This run uses the IHP SG13G2 PDK with a modified .lib file. The gates' delay, capacitance and power values were changed, so the results differ from those of the original IHP SG13G2. The other PDK files (.lef, .gds, wire RC) are unchanged.

**config.mk**
```make
export PLATFORM = ihp-sg13g2
export DESIGN_NAME = llc_pipe_scheduler
export DESIGN_NICKNAME = d
export VERILOG_FILES = /design/src/rtl/llc_pipe_scheduler.sv
export SDC_FILE = /design/constraint.sdc
export NUM_CORES = 1
export LEC_CHECK = 0
export ABC_AREA = 0
export BUFFER_PORTS_ARGS = -buffer_cell sg13g2_buf_1
export CELL_PAD_IN_SITES_DETAIL_PLACEMENT = 0
export CELL_PAD_IN_SITES_GLOBAL_PLACEMENT = 1
export CORE_ASPECT_RATIO = 0.9
export CORE_MARGIN = 24
export CORE_UTILIZATION = 47
export DETAILED_ROUTE_END_ITERATION = 6
export GPL_TIMING_DRIVEN = 1
export LIB_FILES = /design/modified/sg13g2_stdcell_typ_1p20V_25C.lib
export PLACE_DENSITY = 0.9
export SLEW_MARGIN = 0
export SYNTH_ARGS = -nofsm -noshare
export SYNTH_HDL_FRONTEND = slang
export SYNTH_SLANG_ARGS = --single-unit
```
**constraint.sdc**
```tcl
create_clock -name clk -period 2.2 [get_ports clk]
set_input_delay 0.33 -clock clk [delete_from_list [all_inputs] [get_ports clk]]
set_output_delay 0.33 -clock clk [all_outputs]
set_load 0.005 [all_outputs]
```
**src/rtl/llc_pipe_scheduler.sv**
```systemverilog
// LLC front-end issue scheduler: arbitrates rsp/rst_tb/req/dma and tracks in-flight sets in order.
// Optional `LLC_SCHED_STATS_EN adds the hazard_stalls saturating counter output.
`ifndef LLC_SET_BITS
`define LLC_SET_BITS 8
`endif
module llc_pipe_scheduler #(
  parameter int unsigned SET_BITS     = `LLC_SET_BITS,
  parameter int unsigned NUM_INFLIGHT = 4,
  parameter int unsigned STARVE_MAX   = 15
) (
  input  logic                          clk,
  input  logic                          rst,
  input  logic                          rsp_valid,
  input  logic [SET_BITS-1:0]           rsp_set,
  output logic                          rsp_ready,
  input  logic                          rst_tb_valid,
  output logic                          rst_tb_ready,
  input  logic                          req_valid,
  input  logic [SET_BITS-1:0]           req_set,
  output logic                          req_ready,
  input  logic                          dma_valid,
  input  logic [SET_BITS-1:0]           dma_set,
  output logic                          dma_ready,
  input  logic                          issue_ready,
  output logic                          issue_valid,
  output logic [1:0]                    issue_src,
  output logic [SET_BITS-1:0]           issue_set,
  input  logic                          retire_valid,
  output logic [$clog2(NUM_INFLIGHT):0] inflight_cnt,
  output logic                          retire_err
`ifdef LLC_SCHED_STATS_EN
  ,
  output logic [15:0]                   hazard_stalls
`endif
);
  localparam int unsigned PW = $clog2(NUM_INFLIGHT);
  localparam int unsigned CW = PW + 1;

  typedef enum logic {RR_REQ, RR_DMA} rr_e;
  typedef enum logic [1:0] {SRC_RSP = 2'd0, SRC_RST = 2'd1, SRC_REQ = 2'd2, SRC_DMA = 2'd3} src_e;

  logic [SET_BITS-1:0]     tbl_q [NUM_INFLIGHT];
  logic [NUM_INFLIGHT-1:0] vld_q;
  logic [PW-1:0]           head_q, tail_q;
  logic [CW-1:0]           cnt_q;
  logic [3:0]              starve_q;
  rr_e                     rr_q;
  logic                    err_q;

  logic req_hz, dma_hz, req_elig, dma_elig, rst_elig, gate, starving, pick_dma;
  logic gnt, push, pop;
  src_e src;

  always_comb begin
    req_hz = 1'b0;
    dma_hz = 1'b0;
    for (int unsigned i = 0; i < NUM_INFLIGHT; i++) begin
      if (vld_q[i] && (tbl_q[i] == req_set)) req_hz = 1'b1;
      if (vld_q[i] && (tbl_q[i] == dma_set)) dma_hz = 1'b1;
    end
  end

  assign req_elig = req_valid && !req_hz && !rst_tb_valid;
  assign dma_elig = dma_valid && !dma_hz && !rst_tb_valid;
  assign rst_elig = rst_tb_valid && (cnt_q == '0);
  // Raw rst in the gate keeps every grant output low while reset is asserted.
  assign gate     = rst && issue_ready && (cnt_q < CW'(NUM_INFLIGHT));
  assign starving = (starve_q == STARVE_MAX[3:0]) && (req_elig || dma_elig);
  assign pick_dma = dma_elig && (!req_elig || (rr_q == RR_DMA));

  always_comb begin
    gnt = 1'b0;
    src = SRC_RSP;
    if (gate) begin
      if (starving) begin
        gnt = 1'b1;
        src = pick_dma ? SRC_DMA : SRC_REQ;
      end else if (rsp_valid) begin
        gnt = 1'b1;
        src = SRC_RSP;
      end else if (rst_elig) begin
        gnt = 1'b1;
        src = SRC_RST;
      end else if (req_elig || dma_elig) begin
        gnt = 1'b1;
        src = pick_dma ? SRC_DMA : SRC_REQ;
      end
    end
  end

  always_comb begin
    issue_set = '0;
    if (gnt) begin
      case (src)
        SRC_RSP: issue_set = rsp_set;
        SRC_REQ: issue_set = req_set;
        SRC_DMA: issue_set = dma_set;
        default: issue_set = '0;
      endcase
    end
  end

  assign issue_valid  = gnt;
  assign issue_src    = src;
  assign rsp_ready    = gnt && (src == SRC_RSP);
  assign rst_tb_ready = gnt && (src == SRC_RST);
  assign req_ready    = gnt && (src == SRC_REQ);
  assign dma_ready    = gnt && (src == SRC_DMA);
  assign inflight_cnt = cnt_q;
  assign retire_err   = err_q;

  assign push = gnt;
  assign pop  = retire_valid && (cnt_q != '0);

  always_ff @(posedge clk or negedge rst) begin
    if (!rst) begin
      vld_q    <= '0;
      head_q   <= '0;
      tail_q   <= '0;
      cnt_q    <= '0;
      starve_q <= '0;
      rr_q     <= RR_REQ;
      err_q    <= 1'b0;
    end else begin
      // push and pop never share a slot: push needs count<N, pop needs count>0
      if (pop) begin
        vld_q[head_q] <= 1'b0;
        head_q        <= head_q + 1'b1;
      end
      if (push) begin
        vld_q[tail_q] <= 1'b1;
        tail_q        <= tail_q + 1'b1;
      end
      case ({push, pop})
        2'b10:   cnt_q <= cnt_q + 1'b1;
        2'b01:   cnt_q <= cnt_q - 1'b1;
        default: cnt_q <= cnt_q;
      endcase
      if (gnt && ((src == SRC_REQ) || (src == SRC_DMA))) begin
        starve_q <= '0;
        rr_q     <= (src == SRC_REQ) ? RR_DMA : RR_REQ;
      end else if (gnt && (src == SRC_RSP) && (req_elig || dma_elig) &&
                   (starve_q != STARVE_MAX[3:0])) begin
        starve_q <= starve_q + 1'b1;
      end
      if (retire_valid && (cnt_q == '0)) err_q <= 1'b1;
    end
  end

  always_ff @(posedge clk) begin
    if (push) tbl_q[tail_q] <= issue_set;
  end

`ifdef LLC_SCHED_STATS_EN
  logic [15:0] stalls_q;
  always_ff @(posedge clk or negedge rst) begin
    if (!rst) begin
      stalls_q <= '0;
    end else if (((req_valid && req_hz) || (dma_valid && dma_hz)) && !rst_tb_valid &&
                 (stalls_q != '1)) begin
      stalls_q <= stalls_q + 1'b1;
    end
  end
  assign hazard_stalls = stalls_q;
`endif

endmodule

```
**ihp-sg13g2_excerpts/config.mk**
```make
# From ihp-sg13g2/config.mk (excerpt)
# A value set with ?= is a default, which the design's own settings replace.
export DONT_USE_CELLS += \
sg13g2_lgcp_1 \
sg13g2_sighold \
sg13g2_slgcp_1 \
sg13g2_dfrbp_2
export IO_PLACER_V ?= Metal2
export IO_PLACER_H ?= Metal3
export CORE_MARGIN ?= 17.5
export PLACE_DENSITY ?= 0.65
export MIN_ROUTING_LAYER    ?= Metal2
export MAX_ROUTING_LAYER    ?= Metal5
```
**ihp-sg13g2_excerpts/tech.lef**
```lef
# From ihp-sg13g2/lef/sg13g2_tech.lef (excerpt)
LAYER Metal1
  TYPE ROUTING ;
  DIRECTION HORIZONTAL ;
  PITCH 0.42 ;
  WIDTH 0.16 ;
END Metal1
LAYER Metal2
  TYPE ROUTING ;
  DIRECTION VERTICAL ;
  PITCH 0.48 ;
  WIDTH 0.20 ;
END Metal2
LAYER Metal3
  TYPE ROUTING ;
  DIRECTION HORIZONTAL ;
  PITCH 0.42 ;
  WIDTH 0.20 ;
END Metal3
LAYER Metal4
  TYPE ROUTING ;
  DIRECTION VERTICAL ;
  PITCH 0.48 ;
  WIDTH 0.20 ;
END Metal4
LAYER Metal5
  TYPE ROUTING ;
  DIRECTION HORIZONTAL ;
  PITCH 0.42 ;
  WIDTH 0.20 ;
END Metal5
# From ihp-sg13g2/lef/sg13g2_stdcell.lef (excerpt)
SITE CoreSite
  CLASS CORE ;
  SIZE 0.48 BY 3.78 ;
END CoreSite
```
**ihp-sg13g2_excerpts/setRC.tcl**
```tcl
# From ihp-sg13g2/setRC.tcl (excerpt)
# Resistance in kohm and capacitance in pF, per um of wire. Final timing uses extracted values instead.
set_layer_rc -layer Metal2 -resistance 2.53519E-03 -capacitance 1.69121E-04
set_layer_rc -layer Metal3 -resistance 1.54329E-03 -capacitance 1.82832E-04
set_layer_rc -layer Metal4 -resistance 6.31424E-04 -capacitance 1.66454E-04
set_layer_rc -layer Metal5 -resistance 6.84051E-04 -capacitance 8.57431E-05
set_wire_rc -signal -resistance 2.07259E-03 -capacitance 1.73072E-04
set_wire_rc -clock -resistance 2.48603E-03 -capacitance 1.44812E-04
```
**ihp-sg13g2_excerpts/modified/cells.lib**
```liberty
/* Modified .lib (not the original IHP SG13G2 values) */
/* An excerpt, not the whole library; the values are the modified ones that the flow read. It holds,
   for a selection of cell families, the type with the most instances after synthesis of run 1. Some
   cells of the worst setup path after synthesis of run 1 are included. Delay tables are given for
   some arcs of that path, cut to the rows and columns near its slews and loads. Where several
   tables fit an arc's edges, the slowest sets its delay; tables that set no delay on this path are
   left out. The other tables are samples, cut to their first index points. Other cells, attributes
   and tables are omitted. */
/* /design/modified/sg13g2_stdcell_typ_1p20V_25C.lib (modified) */
library (sg13g2_stdcell_typ_1p20V_25C) {
  delay_model : table_lookup;
  capacitive_load_unit (1,pf);
  leakage_power_unit : "1pW";
  time_unit : "1ns";
  voltage_unit : "1V";
  input_threshold_pct_fall : 50;
  input_threshold_pct_rise : 50;
  nom_voltage : 1.2;
  output_threshold_pct_fall : 50;
  output_threshold_pct_rise : 50;
  slew_lower_threshold_pct_fall : 20;
  slew_lower_threshold_pct_rise : 20;
  slew_upper_threshold_pct_fall : 80;
  slew_upper_threshold_pct_rise : 80;
  power_lut_template (POWER_7x7ds1) {
    variable_1 : input_transition_time;
    variable_2 : total_output_net_capacitance;
  }
  lu_table_template (TIMING_DELAY_7x7ds1) {
    variable_1 : input_net_transition;
    variable_2 : total_output_net_capacitance;
  }
  power_lut_template (passive_POWER_7x1ds1) {
    variable_1 : input_transition_time;
  }
  cell (sg13g2_a21oi_1) {
    area : 9.072;
    cell_leakage_power : 45.7908;
    pin (Y) {
      direction : "output";
      function : "!((A1*A2)+B1)";
    }
    pin (A1) {
      direction : "input";
      capacitance : 0.00403865;
      rise_capacitance : 0.00400113;
      fall_capacitance : 0.00407617;
    }
    pin (A2) {
      direction : "input";
      capacitance : 0.00408632;
      rise_capacitance : 0.0041484;
      fall_capacitance : 0.00402423;
    }
    pin (B1) {
      direction : "input";
      capacitance : 0.00385691;
      rise_capacitance : 0.00395139;
      fall_capacitance : 0.00376244;
    }
  }
  cell (sg13g2_a221oi_1) {
    area : 14.5152;
    pin (Y) {
      direction : "output";
      function : "!((A1*A2)+(B1*B2)+C1)";
      timing () {
        related_pin : "A2";
        timing_sense : negative_unate;
        timing_type : combinational;
        when : "(A1 * B1 * !B2 * !C1)";
        cell_rise (TIMING_DELAY_7x7ds1) {
          index_1 ("0.0186, 0.0966");
          index_2 ("0.001, 0.0234, 0.039");
          values ( \
            "0.113876, 0.305548, 0.437289", \
            "0.142932, 0.335811, 0.46775" \
          );
        }
      }
    }
    pin (A1) {
      direction : "input";
      capacitance : 0.00397518;
      rise_capacitance : 0.00394128;
      fall_capacitance : 0.00400908;
    }
    pin (A2) {
      direction : "input";
      capacitance : 0.00402331;
      rise_capacitance : 0.00408802;
      fall_capacitance : 0.00395861;
    }
    pin (B1) {
      direction : "input";
      capacitance : 0.00391887;
      rise_capacitance : 0.00390772;
      fall_capacitance : 0.00393002;
    }
    pin (B2) {
      direction : "input";
      capacitance : 0.00404759;
      rise_capacitance : 0.00413423;
      fall_capacitance : 0.00396096;
    }
    pin (C1) {
      direction : "input";
      capacitance : 0.00382691;
      rise_capacitance : 0.00393072;
      fall_capacitance : 0.0037231;
    }
  }
  cell (sg13g2_and2_1) {
    area : 9.072;
    cell_leakage_power : 75.6855;
    pin (X) {
      direction : "output";
      function : "(A*B)";
    }
    pin (A) {
      direction : "input";
      capacitance : 0.00376299;
      rise_capacitance : 0.00376567;
      fall_capacitance : 0.0037603;
    }
    pin (B) {
      direction : "input";
      capacitance : 0.00375346;
      rise_capacitance : 0.00383246;
      fall_capacitance : 0.00367446;
    }
  }
  cell (sg13g2_and4_2) {
    area : 16.3296;
    pin (X) {
      direction : "output";
      function : "(A*B*C*D)";
      timing () {
        related_pin : "D";
        timing_sense : positive_unate;
        timing_type : combinational;
        cell_fall (TIMING_DELAY_7x7ds1) {
          index_1 ("0.0186, 0.0966, 0.174");
          index_2 ("0.001, 0.0468, 0.078");
          values ( \
            "0.120508, 0.214246, 0.263798", \
            "0.178097, 0.272457, 0.321918", \
            "0.221444, 0.318022, 0.367705" \
          );
        }
      }
    }
    pin (A) {
      direction : "input";
      capacitance : 0.00351303;
      rise_capacitance : 0.00350013;
      fall_capacitance : 0.00352595;
    }
    pin (B) {
      direction : "input";
      capacitance : 0.00368902;
      rise_capacitance : 0.00374695;
      fall_capacitance : 0.00363111;
    }
    pin (C) {
      direction : "input";
      capacitance : 0.00368578;
      rise_capacitance : 0.00375741;
      fall_capacitance : 0.00361415;
    }
    pin (D) {
      direction : "input";
      capacitance : 0.00369571;
      rise_capacitance : 0.00378127;
      fall_capacitance : 0.00361015;
    }
  }
  cell (sg13g2_buf_4) {
    area : 14.5152;
    cell_leakage_power : 202.412;
    pin (X) {
      direction : "output";
      function : "A";
    }
    pin (A) {
      direction : "input";
      capacitance : 0.00414641;
      rise_capacitance : 0.0043223;
      fall_capacitance : 0.00397052;
    }
  }
  cell (sg13g2_buf_8) {
    area : 23.5872;
    pin (X) {
      direction : "output";
      function : "A";
      timing () {
        related_pin : "A";
        timing_sense : positive_unate;
        timing_type : combinational;
        cell_fall (TIMING_DELAY_7x7ds1) {
          index_1 ("0.0186, 0.0966");
          index_2 ("0.001, 0.1872");
          values ( \
            "0.0724969, 0.147872", \
            "0.115228, 0.191994" \
          );
        }
      }
    }
    pin (A) {
      direction : "input";
      capacitance : 0.00959367;
      rise_capacitance : 0.00975391;
      fall_capacitance : 0.00943345;
    }
  }
  cell (sg13g2_dfrbpq_1) {
    area : 48.9888;
    cell_leakage_power : 342.046;
    pin (Q) {
      direction : "output";
      function : "IQ";
      timing () {
        related_pin : "CLK";
        timing_sense : non_unate;
        timing_type : rising_edge;
        cell_rise (TIMING_DELAY_7x7ds1) {
          index_1 ("0.0186, 0.0966, 0.174");
          index_2 ("0.001, 0.0234, 0.039");
          values ( \
            "0.184448, 0.261436, 0.312549", \
            "0.228782, 0.306448, 0.357698", \
            "0.259071, 0.336595, 0.387832" \
          );
        }
      }
    }
    pin (CLK) {
      direction : "input";
      capacitance : 0.0034898;
      rise_capacitance : 0.00374138;
      fall_capacitance : 0.00319628;
      internal_power () {
        rise_power (passive_POWER_7x1ds1) {
          index_1 ("0.0186, 0.0966");
          values ( \
            "0.00950025, 0.00916803" \
          );
        }
      }
    }
    pin (D) {
      direction : "input";
      capacitance : 0.00178872;
      rise_capacitance : 0.00177601;
      fall_capacitance : 0.00180145;
    }
    pin (RESET_B) {
      direction : "input";
      capacitance : 0.00640919;
      rise_capacitance : 0.0064217;
      fall_capacitance : 0.00639876;
    }
    ff (IQ,IQN) {
      clear : "RESET_B'";
      clocked_on : "CLK";
      next_state : "D";
    }
  }
  cell (sg13g2_inv_1) {
    area : 5.4432;
    cell_leakage_power : 32.7617;
    pin (Y) {
      direction : "output";
      function : "!(A)";
      timing () {
        related_pin : "A";
        timing_sense : negative_unate;
        timing_type : combinational;
        cell_fall (TIMING_DELAY_7x7ds1) {
          index_1 ("0.174, 0.3294");
          index_2 ("0.001, 0.0234, 0.039");
          values ( \
            "0.067041, 0.20202, 0.260909", \
            "0.0850776, 0.269777, 0.345744" \
          );
        }
      }
    }
    pin (A) {
      direction : "input";
      capacitance : 0.00346961;
      rise_capacitance : 0.00353223;
      fall_capacitance : 0.00340701;
    }
  }
  cell (sg13g2_mux2_1) {
    area : 18.144;
    cell_leakage_power : 128.096;
    pin (X) {
      direction : "output";
      function : "(!S*A0)+(S*A1)";
      timing () {
        related_pin : "A0";
        timing_sense : positive_unate;
        timing_type : combinational;
        cell_rise (TIMING_DELAY_7x7ds1) {
          index_1 ("0.0186, 0.0966, 0.174");
          index_2 ("0.001, 0.0234");
          values ( \
            "0.0653205, 0.123709", \
            "0.0946831, 0.153347", \
            "0.114664, 0.174066" \
          );
        }
      }
      internal_power () {
        related_pin : "S";
        rise_power (POWER_7x7ds1) {
          index_1 ("0.0186, 0.0966, 0.174");
          index_2 ("0.001, 0.0234, 0.039");
          values ( \
            "0.00889523, 0.00926822, 0.00929517", \
            "0.00880572, 0.0091598, 0.00921703", \
            "0.00877515, 0.00905984, 0.0091202" \
          );
        }
      }
    }
    pin (A0) {
      direction : "input";
      capacitance : 0.00342008;
      rise_capacitance : 0.0034723;
      fall_capacitance : 0.00336784;
    }
    pin (A1) {
      direction : "input";
      capacitance : 0.00354807;
      rise_capacitance : 0.00360009;
      fall_capacitance : 0.00349605;
    }
    pin (S) {
      direction : "input";
      capacitance : 0.00621188;
      rise_capacitance : 0.00626881;
      fall_capacitance : 0.00615496;
    }
  }
  cell (sg13g2_nand3_1) {
    area : 9.072;
    cell_leakage_power : 37.4895;
    pin (Y) {
      direction : "output";
      function : "!(A*B*C)";
    }
    pin (A) {
      direction : "input";
      capacitance : 0.00348452;
      rise_capacitance : 0.00352805;
      fall_capacitance : 0.003441;
    }
    pin (B) {
      direction : "input";
      capacitance : 0.00364148;
      rise_capacitance : 0.00376904;
      fall_capacitance : 0.00351392;
    }
    pin (C) {
      direction : "input";
      capacitance : 0.0036048;
      rise_capacitance : 0.0037513;
      fall_capacitance : 0.00345829;
    }
  }
  cell (sg13g2_nand4_1) {
    area : 10.8864;
    pin (Y) {
      direction : "output";
      function : "!(A*B*C*D)";
      timing () {
        related_pin : "D";
        timing_sense : negative_unate;
        timing_type : combinational;
        cell_fall (TIMING_DELAY_7x7ds1) {
          index_1 ("0.0966, 0.174");
          index_2 ("0.001, 0.0234");
          values ( \
            "0.102266, 0.272586", \
            "0.11891, 0.29463" \
          );
        }
      }
    }
    pin (A) {
      direction : "input";
      capacitance : 0.00347395;
      rise_capacitance : 0.00351199;
      fall_capacitance : 0.00343589;
    }
    pin (B) {
      direction : "input";
      capacitance : 0.00364251;
      rise_capacitance : 0.00375945;
      fall_capacitance : 0.00352556;
    }
    pin (C) {
      direction : "input";
      capacitance : 0.00366517;
      rise_capacitance : 0.00379749;
      fall_capacitance : 0.00353286;
    }
    pin (D) {
      direction : "input";
      capacitance : 0.0036292;
      rise_capacitance : 0.00377674;
      fall_capacitance : 0.00348168;
    }
  }
  cell (sg13g2_nor2_1) {
    area : 7.2576;
    cell_leakage_power : 45.6079;
    pin (Y) {
      direction : "output";
      function : "!(A+B)";
    }
    pin (A) {
      direction : "input";
      capacitance : 0.00307109;
      rise_capacitance : 0.0030423;
      fall_capacitance : 0.00309987;
    }
    pin (B) {
      direction : "input";
      capacitance : 0.00294825;
      rise_capacitance : 0.0030227;
      fall_capacitance : 0.00287379;
    }
  }
  cell (sg13g2_nor4_1) {
    area : 10.8864;
    pin (Y) {
      direction : "output";
      function : "!(A+B+C+D)";
      timing () {
        related_pin : "B";
        timing_sense : negative_unate;
        timing_type : combinational;
        cell_rise (TIMING_DELAY_7x7ds1) {
          index_1 ("0.0186, 0.0966, 0.174");
          index_2 ("0.001, 0.0234");
          values ( \
            "0.0876687, 0.298475", \
            "0.107468, 0.319245", \
            "0.120708, 0.335838" \
          );
        }
      }
    }
    pin (A) {
      direction : "input";
      capacitance : 0.00301662;
      rise_capacitance : 0.00298192;
      fall_capacitance : 0.0030513;
    }
    pin (B) {
      direction : "input";
      capacitance : 0.00303303;
      rise_capacitance : 0.00302381;
      fall_capacitance : 0.00304224;
    }
    pin (C) {
      direction : "input";
      capacitance : 0.00300205;
      rise_capacitance : 0.00301603;
      fall_capacitance : 0.00298806;
    }
    pin (D) {
      direction : "input";
      capacitance : 0.00286092;
      rise_capacitance : 0.0029537;
      fall_capacitance : 0.00276814;
    }
  }
  cell (sg13g2_o21ai_1) {
    area : 9.072;
    cell_leakage_power : 72.1848;
    pin (Y) {
      direction : "output";
      function : "!((A1+A2)*B1)";
      timing () {
        related_pin : "A1";
        timing_sense : negative_unate;
        timing_type : combinational;
        cell_rise (TIMING_DELAY_7x7ds1) {
          index_1 ("0.0186, 0.0966");
          index_2 ("0.001, 0.0234");
          values ( \
            "0.0735256, 0.24599", \
            "0.104883, 0.281635" \
          );
        }
      }
    }
    pin (A1) {
      direction : "input";
      capacitance : 0.00418072;
      rise_capacitance : 0.00429558;
      fall_capacitance : 0.00406586;
    }
    pin (A2) {
      direction : "input";
      capacitance : 0.00414234;
      rise_capacitance : 0.00437415;
      fall_capacitance : 0.00391054;
    }
    pin (B1) {
      direction : "input";
      capacitance : 0.00397994;
      rise_capacitance : 0.00409153;
      fall_capacitance : 0.00386835;
    }
  }
  cell (sg13g2_or2_1) {
    area : 9.072;
    cell_leakage_power : 71.2349;
    pin (X) {
      direction : "output";
      function : "(A+B)";
      timing () {
        related_pin : "A";
        timing_sense : positive_unate;
        timing_type : combinational;
        cell_rise (TIMING_DELAY_7x7ds1) {
          index_1 ("0.0186, 0.0966, 0.174");
          index_2 ("0.001, 0.0234");
          values ( \
            "0.0501664, 0.108883", \
            "0.0832421, 0.142425", \
            "0.104572, 0.164529" \
          );
        }
      }
    }
    pin (A) {
      direction : "input";
      capacitance : 0.00264156;
      rise_capacitance : 0.00263145;
      fall_capacitance : 0.00265166;
    }
    pin (B) {
      direction : "input";
      capacitance : 0.00245792;
      rise_capacitance : 0.00251339;
      fall_capacitance : 0.00240244;
    }
  }
  cell (sg13g2_tiehi) {
    area : 7.2576;
    cell_leakage_power : 34.259;
    pin (L_HI) {
      direction : "output";
      function : "1";
    }
  }
  cell (sg13g2_xor2_1) {
    area : 14.5152;
    cell_leakage_power : 121.979;
    pin (X) {
      direction : "output";
      function : "(A^B)";
      timing () {
        related_pin : "A";
        timing_sense : positive_unate;
        timing_type : combinational;
        when : "!B";
        cell_fall (TIMING_DELAY_7x7ds1) {
          index_1 ("0.0186, 0.0966");
          index_2 ("0.001, 0.0234, 0.039");
          values ( \
            "0.08941, 0.152174, 0.188296", \
            "0.118914, 0.182712, 0.219013" \
          );
        }
      }
      internal_power () {
        related_pin : "B";
        rise_power (POWER_7x7ds1) {
          index_1 ("0.0186, 0.0966");
          index_2 ("0.001, 0.0234");
          values ( \
            "0.00734733, 0.00691441", \
            "0.00662679, 0.00656939" \
          );
        }
      }
    }
    pin (A) {
      direction : "input";
      capacitance : 0.00758376;
      rise_capacitance : 0.00767402;
      fall_capacitance : 0.00749348;
    }
    pin (B) {
      direction : "input";
      capacitance : 0.00677901;
      rise_capacitance : 0.00688614;
      fall_capacitance : 0.00667187;
    }
  }
}
```
The following results are with the modified .lib, not the original.
**Yosys cells after proc, flatten, opt, wreduce, memory -nomap -nowiden**

Memories as Yosys holds them, arrays and structs flattened.
Index checks and enable logic that the tools add are counted.

- Flip-flop bits (word level): 17
- Bits in writable memories: 32
- Input port bits: 32
- Logic and storage cells: 109
- Memories kept: 1

Memories:

| memory | depth | bits a word | rd ports | clocked after memory_dff | wr ports | line | source |
|---|---|---|---|---|---|---|---|
| tbl_q | 4 | 8 | 4 | 0 | 1 | 42 | `logic [SET_BITS-1:0] tbl_q [NUM_INFLIGHT];` |

- Add/subtract/negate cells: 5
- Order comparisons: 5
- Eq/ne operators: 15
- Mux-type cells: 33
- Bitwise operators: 3
- Reductions and logical operators: 40

Operators by type and width:

| kind | count |
|---|---|
| 8-bit equality test | 8 |
| 1-bit logical AND | 28 |
| 8-bit case mux with 3 select lines | 1 |
| 1-bit two-way mux | 19 |
| 4-bit two-way mux | 4 |
| 2-bit two-way mux | 5 |
| 8-bit two-way mux | 1 |
| 2-bit equality test, second input constant | 3 |
| 2-bit by 3-bit < comparator with 1-bit output, second input constant | 2 |
| 3-bit case mux with 2 select lines | 1 |
| 2-bit by 1-bit adder with 2-bit output, second input constant | 2 |
| 4-bit by 1-bit adder with 4-bit output, second input constant | 1 |
| 4-bit bitwise AND | 1 |
| 1-bit demux with 2-bit select | 2 |
| 2-bit by 1-bit equality test with 1-bit output, second input constant | 2 |
| 4-bit equality test, second input constant | 1 |
| 2-bit by 1-bit >= comparator with 1-bit output, second input constant | 2 |
| 1-bit zero test | 4 |
| 4-bit != test, second input constant | 1 |
| 4-bit inverter | 1 |
| 4-bit bitwise OR | 1 |
| 2-bit nonzero test | 2 |
| 3-bit by 1-bit adder with 3-bit output, second input constant | 1 |
| 3-bit zero test | 1 |
| 5 further kinds | 7 |

**Depth between registers and ports, before layout**

Gate-level depths: netlist of run 1.

- Depth after elaboration: 24
- Depth in mapped cells: 12
- Mapped depth without buffers: 8

**Least setup slack after synthesis of run 1**

OpenSTA, ideal clock, no wires.

- Path kind: input port to output port
- Start: input req_set[5]
- End: output issue_set[7]
- Arrival time: 1.768 ns
- Required time: 1.870 ns
- Setup slack: 0.102 ns
- Cell stages on the path: 11
- Path buffers: 3
- Cell sequence: buf_8 > xor2_1 > nor4_1 > nand4_1 > and4_2 > buf_8 > a221oi_1 > buf_4 > nor3_1 > a221oi_1 > inv_1

- Cells in the longest elaborated chain, start to end: 21

RTL lines:

| element | line | source |
|---|---|---|
| from (decl) | 19 | `input logic [SET_BITS-1:0] req_set,` |
| 8-bit equality test | 58 | `if (vld_q[i] && (tbl_q[i] == req_set)) req_hz = 1'b1;` |
| 1-bit logical AND | 58 |  |
| 1-bit two-way mux (3 in series) | 58 |  |
| 1-bit two-way mux * | 58 |  |
| 1-bit zero test * | 63 | `assign req_elig = req_valid && !req_hz && !rst_tb_valid;` |
| 1-bit logical AND * (2 in series) | 63 |  |
| 1-bit zero test | 69 | `assign pick_dma = dma_elig && (!req_elig \|\| (rr_q == RR_DMA));` |
| 1-bit logical OR | 69 |  |
| [... 2 more ...] | -- |  |
| 2-bit two-way mux | 84 | `end else if (req_elig \|\| dma_elig) begin` |
| 2-bit two-way mux | 81 | `end else if (rst_elig) begin` |
| 2-bit two-way mux | 78 | `end else if (rsp_valid) begin` |
| 2-bit two-way mux | 75 | `if (starving) begin` |
| 2-bit two-way mux | 74 | `if (gate) begin` |
| 2-bit equality test / 2-bit zero test (equally long branches) | 94 | `case (src)` |
| 8-bit case mux with 3 select lines | 94 |  |
| 8-bit two-way mux * | 93 | `if (gnt) begin` |
| to (decl) | 27 | `output logic [SET_BITS-1:0] issue_set,` |

Mark *: on every way between the ends. The rest lies on a longest branch, timed or not.

**Cells and area after synthesis of run 1, for the excerpt's cell types**

Instances and area:

| cell | count | total area (um2) |
|---|---|---|
| dfrbpq_1 | 49 | 2400.5 |
| xor2_1 | 37 | 537.1 |
| mux2_1 | 21 | 381.0 |
| and2_1 | 21 | 190.5 |
| a21oi_1 | 19 | 172.4 |
| nor2_1 | 19 | 137.9 |
| inv_1 | 19 | 103.4 |
| buf_4 | 17 | 246.8 |
| o21ai_1 | 15 | 136.1 |
| nand3_1 | 14 | 127.0 |
| nand4_1 | 12 | 130.6 |
| a221oi_1 | 11 | 159.7 |
| nor4_1 | 11 | 119.8 |
| buf_8 | 10 | 235.9 |
| or2_1 | 5 | 45.4 |
| and4_2 | 3 | 49.0 |
| tiehi | 1 | 7.3 |
| types not in the excerpt (16) | 82 | 1023.3 |
| total | 366 | 6203.4 |

**Slew, load and delay along the worst setup path after synthesis of run 1**

OpenSTA, ideal clock, no wires.

- Path kind: input port to output port
- Input arrival: 0.3300 ns

Arc by arc:

| cell | timing arc | edge in and out | input transition (ns) | load capacitance (pF) | arc delay (ns) |
|---|---|---|---|---|---|
| buf_8 | A -> X | fall -> fall | 0.0000 | 0.0326 | 0.0750 |
| xor2_1 | A -> X | fall -> fall | 0.0312 | 0.0030 | 0.0999 |
| nor4_1 | B -> Y | fall -> rise | 0.0540 | 0.0038 | 0.1228 |
| nand4_1 | D -> Y | rise -> fall | 0.1017 | 0.0036 | 0.1232 |
| and4_2 | D -> X | fall -> fall | 0.0791 | 0.0132 | 0.1903 |
| buf_8 | A -> X | fall -> fall | 0.0540 | 0.0421 | 0.1086 |
| a221oi_1 | A2 -> Y | fall -> rise | 0.0371 | 0.0043 | 0.1492 |
| buf_4 | A -> X | rise -> rise | 0.1192 | 0.0267 | 0.1641 |
| nor3_1 | C -> Y | rise -> fall | 0.0544 | 0.0039 | 0.0336 |
| a221oi_1 | B1 -> Y | fall -> rise | 0.0224 | 0.0201 | 0.2576 |
| inv_1 | A -> Y | rise -> fall | 0.3056 | 0.0050 | 0.1139 |

- Arrival time: 1.7684 ns
- Required time: 1.8700 ns
- Setup slack: 0.1016 ns

The following results are with the modified .lib, not the original.
==> flow_summary.toml, run 1 <==
[run_status]
status = "finished with violations"
violations = "setup timing"

[route]
avgViaCountPerCell = 5.72
first_pass_iters = 4
drt_iter0_drc = 171
drc = 0
wl_per_cell_um = 27.0
routed_wl_mm = 14.2
ant_nets = 0
vias = 3003

[place]
place_area_um2 = 6830
gp_congestion = 0.537
placedCellCount = 486
hpwlAfterDp_mm = 11.4
io_buffers = 50

[critical_path]
worstPathRequired_ps = 1870
worst-path-max-fanout = 6
crit_end = "issue_set[0]"
cpPeakStageDelay_ps = 270
timing.critical_path.mode_cell = "buf_2"
critPathLaunch = "tbl_q[1][7]"
path_class = "reg -> out"
ff2ff_path_depth = 11
crit_buf_inv = 3
end_kind = "output port"
cp_top_family = "compound AO/OA/AOI/OAI gates"
start_kind = "flip-flop"
crit_arrival_ps = 2060
crit_chain = "xor2_1 -> nor4_2 -> a221oi_1 -> buf_2 -> buf_8 -> a21oi_2 -> o21ai_1 -> nand3_1 -> and2_1 -> buf_2"
r2r-end = "tbl_q[2][2]"
crit_slowest_cell = "dfrbpq_2"
reg2reg_slack_ps = 110
crit_cells = 10
r2r_start = "tbl_q[2][2]"

[timing]
rsz0062_at_grt = "true"
worst_pin_slew_ps = 356
fin_ws_ps = -194
setup_viol = 13
skew_ps = 18.0
hold_viol = 0
final.period_utilization_pct = 109
drv_fanout = 0
fmax_mhz = 418
slew_viol_final = 0
period_needed_ps = 2390
whs_ps = 299
maxSlewHeadroom_pct = 85.8

[clocking]
cts_tree = "done"
cts.sinks = 49
root_buffer = "buf_4"
clkLatencyLatePin_ps = 310
h-tree-depth = 3
cts.path.max_buffers = 2
cts_buffers = 9
path_clk_slew_ps = 60

[global_routing]
grt_max_degree = 9
antenna_found_initial = 0
metal3_usage_pct = 12.1
grtUsagemetal4_pct = 0
grt_use_metal2_pct = 18.1
top_usage_layer = "Metal2"
grt_use_total_pct = 7.36
grt_pass1_wl_mm = 21.6
gr-total-overflow = 0
grt_pass1_vias = 3131

[floorplan]
core_um2 = 12800
pin_count = 51
dieArea_um2 = 26500
tap_cells = 0
initial_core_util_pct = 48.5
die_h_um = 157
fp-row-count = 28
fp.dieW_um = 169

[flow_run]
drv_cap = 0

[cells_and_area]
fin_cells = 525
fill_cells = 749
final_common_cell = "buf_1"
fin_nets = 552
layout_common_cells = "buf_1, xor2_1, buf_2"
n_antenna_cell = 0
multi_input_area_um2 = 3190
regArea_um2 = 2450
area_growth_pct = 19.0
postLayoutCellArea_um2 = 7380
layout-drive-gt1-share_pct = 19.6

[power]
p_leak_nw = 219
power_mw = 3.27
peakVddDrop_uv = 7690
power_density_nw_per_um2 = 443

[yosys]
yosys_warnings = 1
syn_avg_cell_area_um2 = 16.9
ys_ff_latch = 49
synthCells = 366
synth_cell_types = 33
synth_area_um2 = 6200
yosysSeqAreaShare_pct = 38.7

[min_path]
hp-class = "in -> reg"
state kept, by name (all words and copies together) (netlist names):
| name | cells |
|---|---|
| rr_q | 1 |
| head_q | 2 |
| retire_err | 1 |
| starve_q | 4 |
| tbl_q | 32 |
| inflight_cnt | 3 |
| vld_q | 4 |
| tail_q | 2 |
worst register-to-register path, delay by kind of cell, from the launching register on:
family	cells	stage delay [ps]
buffers and inverters	4	640
AND/OR/NAND/NOR	4	630
flip-flops	1	250
XOR/XNOR	1	210
multiplexers	1	150
AO/OA/AOI/OAI	1	80
stage by stage:
step | utilization (%) | worst slack, ps | setup TNS (ps)
finish | 57.7 | -194 | -1770
detailed placement | 53.3 | -284 | -5090
global placement | 53.3 | -235 | -2750
global route | 57.7 | -378 | -3740
CTS | 57.1 | -166 | -1660
floorplan | - | 102 | 0
worst min-delay path by stage:
stage,start,to,slack [ps],depth (start not counted)
after global placement,retire_err,retire_err,310,1
after global routing,retire_valid,inflight_cnt[2],270,2
after detailed placement,retire_err,retire_err,330,1
final,retire_valid,inflight_cnt[2],300,2
after CTS,retire_valid,inflight_cnt[2],280,2
after floorplan,retire_err,retire_err,310,1
metal layers:
layer	wire, um	share of wire (%)
Metal4	478	3.4
Metal2	7110	50
Metal5	0	0
Metal3	6600	47
logic make-up after synthesis:
group           Yosys count  share of synthesized area [%]
other cells               1                          0.117
simple gates            120                           18.7
compound gates           54                           9.36
xor+xnor                 69                           16.1
flops                    49                           38.7
buf+inv                  52                           10.9
mux                      21                           6.14
Yosys cell counts, drive strengths merged:
master,number,area (um^2)
nand3,14,127
nor4,12,142
mux2,21,381
inv,19,103
dfrbpq,49,2400
nor2b,1,9.07
xnor2,32,464
nand2b,7,63.5
xor2,37,537
buf,33,572
a21o,8,102
and2,21,191
nand3b,2,25.4
nand4,12,131
o21ai,15,136
nor3,11,114
a221oi,11,160
and4,6,92.5
a22oi,1,10.8
tiehi,1,7.26
a21oi,19,172
nor2,20,149
or2,5,45.4
nand2,9,68.9
repair_timing:
item | 4_1_cts | 5_1_grt
hold buffers | 0 | 0
resized for setup | 51 | 20
pin swaps | 21 | 20
setup endpoints to repair | 13 | 24
setup buffers | 23 | 7
report_power, final:
group | switching, mW | total, mW | internal, mW
combinational | 0.516 | 1.04 | 0.520
sequential | 0.339 | 1.86 | 1.52
clock | 0.247 | 0.370 | 0.123
final cells by class:
type | instances | share of cell area, %
tie cells | 32 | 3.15
clock buffers | 9 | 1.77
multi-input cells | 264 | 43.2
flip-flops and latches | 49 | 33.2
repair buffers | 145 | 16.7
clock inverters | 7 | 0.516
inverters | 19 | 1.40
Power figures use the tool's default switching activity.
==> run 2, diff against run 1 <==
- CORE_UTILIZATION: 47 -> 51
- PLACE_DENSITY: 0.9 -> 0.95
- clock period: 2.2 -> 2.82 ns (I/O delays scaled with it)
The following results are with the modified .lib, not the original.
==> flow_summary.toml, run 2 (synthesis results as in run 1) <==
[run_status]
status = "completed"

[cells_and_area]
fin_nets = 489
layout_common_cells = "buf_1, dfrbpq_1, xor2_1"
area_growth_pct = 7.11
fin_cells = 462
final_common_cell = "buf_1"
fill_cells = 666
n_antenna_cell = 0
reg.largest.list = "tbl_q: 32 flops, starve_q: 4 flops, vld_q: 4 flops"
layout-drive-gt1-share_pct = 4.76
top_register = "tbl_q"
largest_reg_flops = 32
multi_input_area_um2 = 3120
postLayoutCellArea_um2 = 6640
regArea_um2 = 2400

[critical_path]
crit_arrival_ps = 2270
start_kind = "input pin"
end_kind = "output port"
worst-path-max-fanout = 7
path_class = "in -> out"
worstPathRequired_ps = 2400

[power]
p_leak_nw = 209
power_mw = 2.43
power_density_nw_per_um2 = 365
peakVddDrop_uv = 6440

[route]
routed_wl_mm = 13.0
wl_metal2_mm = 6.25
vias = 2796
drc = 0
drt_iter0_drc = 239
wl_metal4_um = 460
wl_per_cell_um = 28.1
dr_wl_metal3_mm = 6.30
ant_nets = 0
avgViaCountPerCell = 6.05
first_pass_iters = 4

[place]
place_area_um2 = 6450
gp_congestion = 0.564
io_buffers = 50
placedCellCount = 443
hpwlAfterDp_mm = 10.8
dp_slack_ps = 126

[timing]
fin_ws_ps = 132
hold_viol = 0
final.period_utilization_pct = 95.3
worst_pin_slew_ps = 485
skew_ps = 9.71
maxSlewHeadroom_pct = 80.7
fmax_mhz = 372
rsz0062_at_grt = "false"
drv_fanout = 0
setup_viol = 0
finalSetupTns_ps = 0
period_needed_ps = 2690
slew_viol_final = 0

[floorplan]
core_um2 = 11900
initial_core_util_pct = 52.3
fp-row-count = 27
die_h_um = 153
fp.dieW_um = 164
pin_count = 51
tap_cells = 0
dieArea_um2 = 25100

[min_path]
hp-class = "reg -> reg"

[flow_run]
drv_cap = 0

[clocking]
root_buffer = "buf_4"
cts_tree = "done"
cts.path.max_buffers = 2
path_clk_slew_ps = 70
cts_hold_buf = 0
cts.sinks = 49
cts_buffers = 9
clkLatencyLatePin_ps = 290
h-tree-depth = 3

[global_routing]
grtUsagemetal4_pct = 0.159
gr-total-overflow = 0
grt_pass1_vias = 3013
antenna_found_initial = 0
top_usage_layer = "Metal2"
grt_max_degree = 9
grt_use_metal2_pct = 16.2
grt_pass1_wl_mm = 20.0
grt_use_total_pct = 7.14
metal3_usage_pct = 12.5
[run 2: cell types whose count changed in the layout (fill, tap and decap cells not counted), moves of 3 or more]
cell | before | now
and2_1 | 18 | 21
and2_2 | 3 | 0
buf_1 | 99 | 77
buf_2 | 36 | 4
buf_4 | 14 | 9
buf_8 | 5 | 1
dfrbpq_1 | 22 | 49
dfrbpq_2 | 27 | 0
nor2_1 | 16 | 19
nor2_2 | 4 | 1
nor4_1 | 7 | 11
nor4_2 | 5 | 1
[run 2: where the power goes]
group | internal, mW | switching (mW) | total (mW)
sequential | 1.16 | 0.248 | 1.41
combinational | 0.364 | 0.366 | 0.730
clock | 0.0959 | 0.191 | 0.287
total | 1.62 | 0.805 | 2.43
[run 2: metrics by stage]
stage / hold WS (ps) / util (%)
4_1_cts: 338 / 55.8
6_report: 338 / 56.0
5_1_grt: 358 / 56.0
3_3_place_gp: 312 / 54.4
3_5_place_dp: 317 / 54.4
2_1_floorplan: 313 / -
[run 2: final timing paths]
path / from / endpoint / slack [ps] / cells after the start
min: retire_err / retire_err / 340 / 1
max: dma_set[1] / issue_set[3] / 130 / 11
min reg2reg: retire_err / retire_err / 340 / 1
max in group asynchronous: rst / inflight_cnt[0] / 2000 / 2
max reg2reg: tbl_q[3][1] / tbl_q[0][2] / 500 / 11
min in group asynchronous: rst / vld_q[1] / 410 / 1
[run 2: critical path, stage by stage]
cell,delay [ps]
buf_1,180
xnor2_1,200
nand4_1,150
nor4_1,140
a221oi_1,160
buf_1,140
and2_1,220
and2_1,240
a221oi_1,230
inv_1,80
buf_1,100
[run 2: repair_timing]
action                     4_1_cts  5_1_grt
resized for setup                0        0
setup buffers                    0        3
setup endpoints to repair        0        6
[run 2: per-layer routing]
metal	share of wire, %	vias to the layer above
Metal1	-	1446
Metal2	48	1277
Metal3	48	73
Metal4	3.5	0
Metal5	0	-
[run 2: area by class of cell]
| type | instances | area share [%] |
|---|---|---|
| sequential | 49 | 36.1 |
| timing repair buffer | 82 | 9.31 |
| inverter | 19 | 1.56 |
| tie | 32 | 3.50 |
| multi-input combinational | 264 | 47.0 |
| clock buffer | 9 | 1.97 |
| clock inverter | 7 | 0.573 |
==> run 3, diff against run 2 <==
- ABC_AREA: 0 -> 1
- CORE_UTILIZATION: 51 -> 50
The following results are with the modified .lib, not the original.
==> flow_summary.toml, run 3 <==
[clocking]
cts_hold_buf = 0
postCtsSetupRepairBufs = 0
clkLatencyLatePin_ps = 290
cts_tree = "done"
post_cts_resized = 0
cts.path.max_buffers = 2
cts_buffers = 9
root_buffer = "buf_4"
cts.sinks = 49
path_clk_slew_ps = 60
h-tree-depth = 3

[yosys]
synth-xor-area-share_pct = 5.33
synthCells = 542
synth.area.top_cells = "dfrbpq_1, nor2_1, nand2_1"
synth_top_area_share_pct = 33.9
syn_avg_cell_area_um2 = 13.1
yosysSeqAreaShare_pct = 33.9
yosys_warnings = 1
synth-simple-area-share_pct = 43.4
synth_cell_types = 33
synth_compound_gate_area_share_pct = 2.38
synthTopCellsByCount = "nor2_1, nand2_1, dfrbpq_1, inv_1, nor3_1"
synth_area_um2 = 7090
ys_ff_latch = 49
synth.most_common_cell = "nor2_1"
synthMuxAreaShare_pct = 0.256
synth_comb_area_leader = "simple AND/OR/NAND/NOR gates"
ys.flop_type = "dfrbpq_1"
synth_top_area_cell = "dfrbpq_1"

[run_status]
status = "completed"

[timing]
rsz0062_at_grt = "false"
final.period_utilization_pct = 91.7
hold_viol = 0
slew_viol_final = 0
period_needed_ps = 2590
maxSlewHeadroom_pct = 86.3
whs_ps = 339
fmax_mhz = 387
finalSetupTns_ps = 0
setup_viol = 0
drv_fanout = 0
skew_ps = 17.1
worst_pin_slew_ps = 345

[floorplan]
core_um2 = 13700
fp-row-count = 29
dieArea_um2 = 27900
pin_count = 51
initial_core_util_pct = 51.6
tap_cells = 0
fp.dieW_um = 173
die_h_um = 161

[critical_path]
worstPathRequired_ps = 2400
crit_cells = 14
cp_top_family = "simple AND/OR/NAND/NOR gates"
cpPeakStageDelay_ps = 260
crit_buf_inv = 4
reg2reg_slack_ps = 890
timing.critical_path.mode_cell = "buf_1"
crit_slowest_cell = "buf_1"
ff2ff_path_depth = 16
crit_chain = "buf_1 -> xor2_1 -> nor3_1 -> nand3_1 -> nand2_2 -> nor2b_1 -> nor2_2 -> nor2b_2 -> buf_1 -> buf_1 -> nor3_2 -> nor2_1 -> nor2_1 -> buf_1"
crit_arrival_ps = 2160
path_class = "in -> out"
worst-path-max-fanout = 8
start_kind = "input pin"
end_kind = "output port"

[power]
power_density_nw_per_um2 = 370
peakVddDrop_uv = 4880
p_leak_nw = 246

[min_path]
hold_depth = 1
hp-class = "reg -> reg"

[place]
hpwlAfterDp_mm = 12.8
io_buffers = 50
gp_congestion = 0.501

[route]
wl_per_cell_um = 24.2
ant_nets = 0
avgViaCountPerCell = 5.46
drc = 0
drt_iter0_drc = 284
routed_wl_mm = 15.2
first_pass_iters = 4
vias = 3438

[cells_and_area]
layout_common_cells = "nor2_1, nand2_1, buf_1"
top_register = "tbl_q"
fill_cells = 837
n_antenna_cell = 0
final_common_cell = "nor2_1"
fin_nets = 657
area_growth_pct = 3.89
layout-drive-gt1-share_pct = 11.0
largest_reg_flops = 32
reg.largest.list = "tbl_q: 32 flops, starve_q: 4 flops, vld_q: 4 flops"

[global_routing]
grt_pass1_wl_mm = 24.0
grt_pass1_vias = 3579
grt_use_total_pct = 7.49
antenna_found_initial = 0
gr-total-overflow = 0
grt_max_degree = 9

[flow_run]
drv_cap = 0
==> run 3: changes by cell type in the layout (fill, tap and decap cells not counted), moves of 17 or more <==
cell,before,now
and2_1,21,2
inv_1,26,55
mux2_1,21,1
nand2_1,8,86
nor2_1,19,102
nor2b_1,1,44
nor3_1,9,45
xnor2_1,32,15
xor2_1,37,11
==> run 3: area by class of cell <==
| class | count | area [um^2] | area share, % |
|---|---|---|---|
| clock inverter | 7 | 38.1 | 0.518 |
| multi-input combinational | 400 | 3640 | 49.4 |
| timing repair buffer | 69 | 503 | 6.83 |
| sequential | 49 | 2400 | 32.6 |
| clock buffer | 9 | 131 | 1.77 |
| tie | 32 | 232 | 3.16 |
| inverter | 64 | 421 | 5.72 |
==> run 3: final timing paths <==
| check | start | end |
|---|---|---|
| min in group asynchronous | rst | tail_q[1] |
| max | req_set[3] | issue_set[1] |
| min | retire_err | retire_err |
| max reg2reg | tbl_q[3][4] | inflight_cnt[1] |
| min reg2reg | retire_err | retire_err |
| max in group asynchronous | rst | vld_q[3] |
==> run 3: worst register-to-register path: stages, from the launching register on <==
cell and delay, ps:
dfrbpq_1 260, inv_1 90, nand2_1 70, nand2_1 60, nor3_1 160, nand3_1 140
nand2_2 70, nor2b_1 40, nor2_2 110, nand2_1 70, nand2_1 210, buf_1 180
nor2_1 60, nor2_1 90, nand2_1 60, nor2b_1 60, inv_1 30
==> run 3: cell families after synthesis <==
kind of cell,Yosys count
mux,1
flops,49
compound gates,17
simple gates,356
buf+inv,92
other cells,1
xor+xnor,26
==> run 3: per-stage QoR <==
stage               std cells  utilization [%]  setup slack [ps]  power, mW  cell area [um^2]
floorplan                 573                -               924       2.19              7310
global route              630             53.6              87.8       2.92              7360
CTS                       630             53.6               242       2.73              7360
detailed placement        614             52.4               246       2.44              7190
global placement          614             52.4               291       2.41              7190
finish                    630             53.6               233       2.73              7360
==> run 3: report_power, final <==
| part | internal (mW) | switching, mW | total (mW) |
|---|---|---|---|
| clock network | 0.0960 | 0.194 | 0.290 |
| logic | 0.482 | 0.571 | 1.05 |
| registers | 1.18 | 0.207 | 1.38 |
| total | 1.75 | 0.972 | 2.73 |
==> run 3: per-layer routing <==
metal / track usage, % / up-vias / wire length, um
Metal2: 17.6 / 1497 / 7320
Metal4: 0.0160 / 0 / 514
Metal1: - / 1844 / -
Metal5: 0 / - / 0
Metal3: 12.8 / 97 / 7390
